File: src/rtl/fa_bist_pkg.sv
// Shared types and golden model for the full-adder BIST controller.
package fa_bist_pkg;

  localparam int unsigned VEC_W = 3;

  typedef enum logic [1:0] {
    IDLE   = 2'd0,
    SETTLE = 2'd1,
    CHECK  = 2'd2,
    DONE   = 2'd3
  } state_t;

  // vec = {a,b,cin}; result = {cout,s}
  function automatic logic [1:0] fa_golden(input logic [VEC_W-1:0] vec);
    fa_golden = 2'(vec[2]) + 2'(vec[1]) + 2'(vec[0]);
  endfunction

endpackage

File: src/rtl/fa_bist_golden.sv
// Combinational golden reference: {a,b,cin} -> {cout,s}.
module fa_bist_golden
  import fa_bist_pkg::*;
(
  input  logic [VEC_W-1:0] vec,
  output logic [1:0]       sum
);

  always_comb sum = fa_golden(vec);

endmodule

File: src/rtl/fa_bist_ctrl.sv
// BIST controller sweeping all 8 full-adder input vectors and counting mismatches.
// Optional first-failure capture ports enabled by macro FA_BIST_ERRLOG_EN.
module fa_bist_ctrl
  import fa_bist_pkg::*;
#(
  parameter int unsigned SETTLE_CYCLES = 1,
  parameter int unsigned N_PASSES      = 1,
  parameter int unsigned ERR_W         = 4
) (
  input  logic             clk,
  input  logic             rst,
  input  logic             start,
  output logic             fa_a,
  output logic             fa_b,
  output logic             fa_cin,
  input  logic             fa_s,
  input  logic             fa_cout,
  output logic             busy,
  output logic             done,
  output logic             pass_ok,
  output logic [ERR_W-1:0] err_cnt
`ifdef FA_BIST_ERRLOG_EN
  ,
  output logic             first_fail_valid,
  output logic [VEC_W-1:0] first_fail_vec,
  output logic [1:0]       first_fail_got
`endif
);

  localparam int unsigned SET_W  = (SETTLE_CYCLES > 1) ? $clog2(SETTLE_CYCLES) : 1;
  localparam int unsigned PASS_W = (N_PASSES > 1) ? $clog2(N_PASSES) : 1;
  localparam logic [SET_W-1:0]  SETTLE_LAST = SET_W'(SETTLE_CYCLES - 1);
  localparam logic [PASS_W-1:0] PASS_LAST   = PASS_W'(N_PASSES - 1);
  localparam logic [ERR_W-1:0]  ERR_MAX     = '1;

  state_t              state;
  logic [VEC_W-1:0]    vec;
  logic [SET_W-1:0]    settle_cnt;
  logic [PASS_W-1:0]   pass;
  logic [ERR_W-1:0]    err_q;
  logic [1:0]          golden;
  logic                mismatch;
  logic                start_run;

  fa_bist_golden u_golden (
    .vec (vec),
    .sum (golden)
  );

  // Case-inequality so X/Z returned by the adder counts as a failure.
  always_comb begin
    mismatch  = ({fa_cout, fa_s} !== golden);
    start_run = start && ((state == IDLE) || (state == DONE));
  end

  always_ff @(posedge clk) begin
    if (rst) begin
      state      <= IDLE;
      vec        <= '0;
      settle_cnt <= '0;
      pass       <= '0;
      err_q      <= '0;
    end else begin
      case (state)
        IDLE, DONE: begin
          if (start_run) begin
            state      <= SETTLE;
            vec        <= '0;
            settle_cnt <= '0;
            pass       <= '0;
            err_q      <= '0;
          end
        end
        SETTLE: begin
          if (settle_cnt == SETTLE_LAST) begin
            state      <= CHECK;
            settle_cnt <= '0;
          end else begin
            settle_cnt <= settle_cnt + 1'b1;
          end
        end
        CHECK: begin
          if (mismatch && (err_q != ERR_MAX)) err_q <= err_q + 1'b1;
          if ((vec == '1) && (pass == PASS_LAST)) begin
            state <= DONE;
          end else begin
            vec   <= vec + 1'b1;
            if (vec == '1) pass <= pass + 1'b1;
            state <= SETTLE;
          end
        end
        default: state <= IDLE;
      endcase
    end
  end

`ifdef FA_BIST_ERRLOG_EN
  always_ff @(posedge clk) begin
    if (rst || start_run) begin
      first_fail_valid <= 1'b0;
      first_fail_vec   <= '0;
      first_fail_got   <= '0;
    end else if ((state == CHECK) && mismatch && !first_fail_valid) begin
      first_fail_valid <= 1'b1;
      first_fail_vec   <= vec;
      first_fail_got   <= {fa_cout, fa_s};
    end
  end
`endif

  always_comb begin
    fa_a    = vec[2];
    fa_b    = vec[1];
    fa_cin  = vec[0];
    busy    = (state == SETTLE) || (state == CHECK);
    done    = (state == DONE);
    pass_ok = (state == DONE) && (err_q == '0);
    err_cnt = err_q;
  end

endmodule

File: config.mk
export PLATFORM = ihp-sg13g2
export DESIGN_NAME = fa_bist_ctrl
export DESIGN_NICKNAME = d
export VERILOG_FILES = /design/src/rtl/fa_bist_pkg.sv /design/src/rtl/fa_bist_golden.sv /design/src/rtl/fa_bist_ctrl.sv
export SDC_FILE = /design/constraint.sdc
export NUM_CORES = 1
export LEC_CHECK = 0
export BUFFER_PORTS_ARGS = -buffer_cell sg13g2_buf_1
export CORE_UTILIZATION = 25
export CTS_CLUSTER_DIAMETER = 150
export DETAILED_ROUTE_END_ITERATION = 10
export PLACE_DENSITY = 0.43
export SLEW_MARGIN = 10
export SYNTH_ARGS = -nofsm -noshare
export SYNTH_HDL_FRONTEND = slang
export SYNTH_SLANG_ARGS = --single-unit
File: constraint.sdc
create_clock -name clk -period 1.2 [get_ports clk]
set_clock_uncertainty 0.05 [all_clocks]
set_input_delay 0.36 -clock clk [delete_from_list [all_inputs] [get_ports clk]]
set_output_delay 0.36 -clock clk [all_outputs]
set_load 0.005 [all_outputs]
==> results.sh <==
export IMPL_ios=15
export IMPL_cts_buffers=3
export IMPL_first_iter_violations=20
export IMPL_nFillCells=308
export IMPL_ys_warnings_count=1
export IMPL_drc_errors=0
export IMPL_end_kind="output port"
export IMPL_vias_per_cell=5.198
export IMPL_setup_viol=0
export IMPL_drive_above_1_share_pct=8.108
export IMPL_hold_violations=0
export IMPL_dp_slack_ns=-0.09670
export IMPL_globalplace_congestion=0.4630
export IMPL_design_area_um2=1381
export IMPL_final_util_pct=32.20
export IMPL_min_path_type="reg2reg"
export IMPL_cts_sinks=10
export IMPL_busiest_layer="Metal2"
export IMPL_syn_cell_area_um2=1130
export IMPL_root_buffer="buf_2"
export IMPL_synthTopCellsByArea="dfrbpq_1, nor2_1, a21oi_1"
export IMPL_fanout_violations=0
export IMPL_dr_pass1_iters=4
export IMPL_arrival_ns=0.73
export IMPL_start_kind="register"
export IMPL_antenna_left=0
export IMPL_syn2layout_area_growth_pct=22.15
export IMPL_antenna_cells=0
export IMPL_yosysTopAreaCell="dfrbpq_1"
export IMPL_clk_latency_ns=0.16
export IMPL_multi_input_area_um2=584.2
export IMPL_rsz0062_at_grt="true"
export IMPL_cts_reportedPaths_clkPinSlew_ns=0.06
export IMPL_max_slew_margin_pct=91.80
export IMPL_taps=0
export IMPL_metal2_usage_pct=7.595
export IMPL_wl_metal2_mm=1.040
export IMPL_period_minus_slack_ns=1.136
export IMPL_fin_setup_tns_ns=0
export IMPL_synth_compound_area_share_pct=13.64
export IMPL_die_w_um=102.2
export IMPL_numPortBuffers=14
export IMPL_synth_cell_types=25
export IMPL_slew_violations=0
export IMPL_dpl_cell_area_um2=1325
export IMPL_grt_pass1_vias=590
export IMPL_yosysTopAreaCellShare_pct=43.34
export IMPL_period_share_pct=94.70
export IMPL_grt_total_usage_pct=3.023
export IMPL_num_vias=577
export IMPL_grtUsagemetal4_pct=0
export IMPL_fp_row_count=17
export IMPL_status="completed"
export IMPL_clockBufferDepth=2
export IMPL_hold_path_depth=2
export IMPL_routed_wl_metal3_um=984
export IMPL_antenna_found_initial=0
export IMPL_initial_core_util_pct=26.36
export IMPL_htree_levels=1
export IMPL_core_area_um2=4287
export IMPL_worst_pin_slew_ns=0.2057
export IMPL_syn_inst=78
export IMPL_grt_pass1_wl_mm=3.384
export IMPL_power_density_nw_per_um2=490.0
export IMPL_crit_type="reg2out"
export IMPL_routed_wl_metal4_um=12
export IMPL_drt_total_wl_mm=2.036
export IMPL_timing_final_ws_setup_ns=0.06359
export IMPL_die_area_um2=10450
export IMPL_overflow=0
export IMPL_required_ns=0.79
export IMPL_maxCapViolCount=0
export IMPL_ff_latch_area_um2=495.3
export IMPL_clock_fmax_ghz=0.8800
export IMPL_dieHeight_um=102.2
export IMPL_synthMuxAreaShare_pct=3.210
export IMPL_ff2ff_path_depth=6
export IMPL_post_drt_wl_per_cell_um=18.34
export IMPL_yosys_area_share_simple_pct=29.70
export IMPL_cts_tree="built"
export IMPL_ys_seq_area_share_pct=43.34
export IMPL_crit_fanout=6
export IMPL_grtUsagemetal3_pct=4.865
export IMPL_total_power_uw=676.6
export IMPL_syn_avg_cell_area_um2=14.49
export IMPL_synth_comb_area_leader="simple AND/OR/NAND/NOR gates"
export IMPL_irDropWorstVdd_v=0.003003
export IMPL_synth_xor_area_share_pct=3.853
export IMPL_grt_max_degree=8
export IMPL_dp_hpwl_mm=1.671
export IMPL_fin_nets=118
export IMPL_leakage_uw=0.1818
export IMPL_ys_ff_latch=10
critical path, stage by stage, from the launching register on:
cell and delay (ns):
dfrbpq_2 0.23, inv_1 0.07, nor2_2 0.10, and2_1 0.10, buf_1 0.07
registers in the layout, indices dropped and copies added, names as in the netlist:
register,cells
state,2
err_cnt,4
pass,1
vec,3
metal layers:
metal   vias to the layer above  share of wire, %
Metal2                      242                51
Metal5                        -                 0
Metal1                      331                 -
Metal3                        4                48
Metal4                        0              0.59
cell families (layout without fill, tap and decap cells):
group,Yosys count,in the layout
and+or+nand+nor,38,38
other,1,10
AOI/OAI and AO/OA,16,16
xor gates and xnor gates,3,3
muxes,2,2
buffers and inverters,8,32
DFF,10,10
layout make-up:
cell class | instances | area share, %
inverter | 6 | 2.365
clock buffer | 3 | 1.971
multi-input combinational | 59 | 42.31
sequential | 10 | 35.87
tie | 10 | 5.256
timing repair buffer | 23 | 12.22
timing repair:
item | CTS | global route
gates cloned | 0 | 0
pin swaps | 0 | 1
setup endpoints to repair | 1 | 4
setup buffers | 0 | 1
hold buffers | 0 | 0
gates resized for setup | 1 | 4
where the power goes:
part	switching [µW]	internal [µW]
sequential	7.97	463
clock	72.7	49.9
combinational	46.5	36.2
total	127	549
Yosys cell counts:
library cell,count
nor2_1,12
dfrbpq_1,10
a21oi_1,8
inv_1,6
o21ai_1,5
nand2_1,4
nor2b_1,4
nor3_1,4
and2_1,3
a22oi_1,2
and3_1,2
mux2_1,2
nand2b_1,2
nand3_1,2
xor2_1,2
a221oi_1,1
buf_1,1
buf_8,1
nand3b_1,1
nand4_1,1
nor4_1,1
or2_1,1
or4_1,1
tiehi,1
xnor2_1,1
cells in the final DEF, fill, tap and decap left out, drive strengths merged, types with 3 or more instances in the layout:
| master | synthesis | routed |
|---|---|---|
| dfrbpq | 10 | 10 |
| a21oi | 8 | 8 |
| inv | 6 | 6 |
| tiehi | 1 | 10 |
| and2 | 3 | 3 |
| nor2 | 12 | 12 |
| nor3 | 4 | 4 |
| nand2 | 4 | 4 |
| nor2b | 4 | 4 |
| o21ai | 5 | 5 |
| buf | 2 | 26 |
stage by stage:
stage	instances	hold WS [ns]
3_3_place_gp	107	0.2209
3_5_place_dp	107	0.2239
6_report	111	0.2352
2_1_floorplan	87	0.2041
4_1_cts	110	0.2423
5_1_grt	111	0.2624
path summary, 6_finish.rpt:
check / end / slack [ns] / from
max: pass_ok / 0.06 / state[1]
min: pass / 0.24 / pass
max reg2reg: err_cnt[1] / 0.12 / vec[1]
min reg2reg: pass / 0.24 / pass
Note: power is estimated with default switching activity, not from simulation.
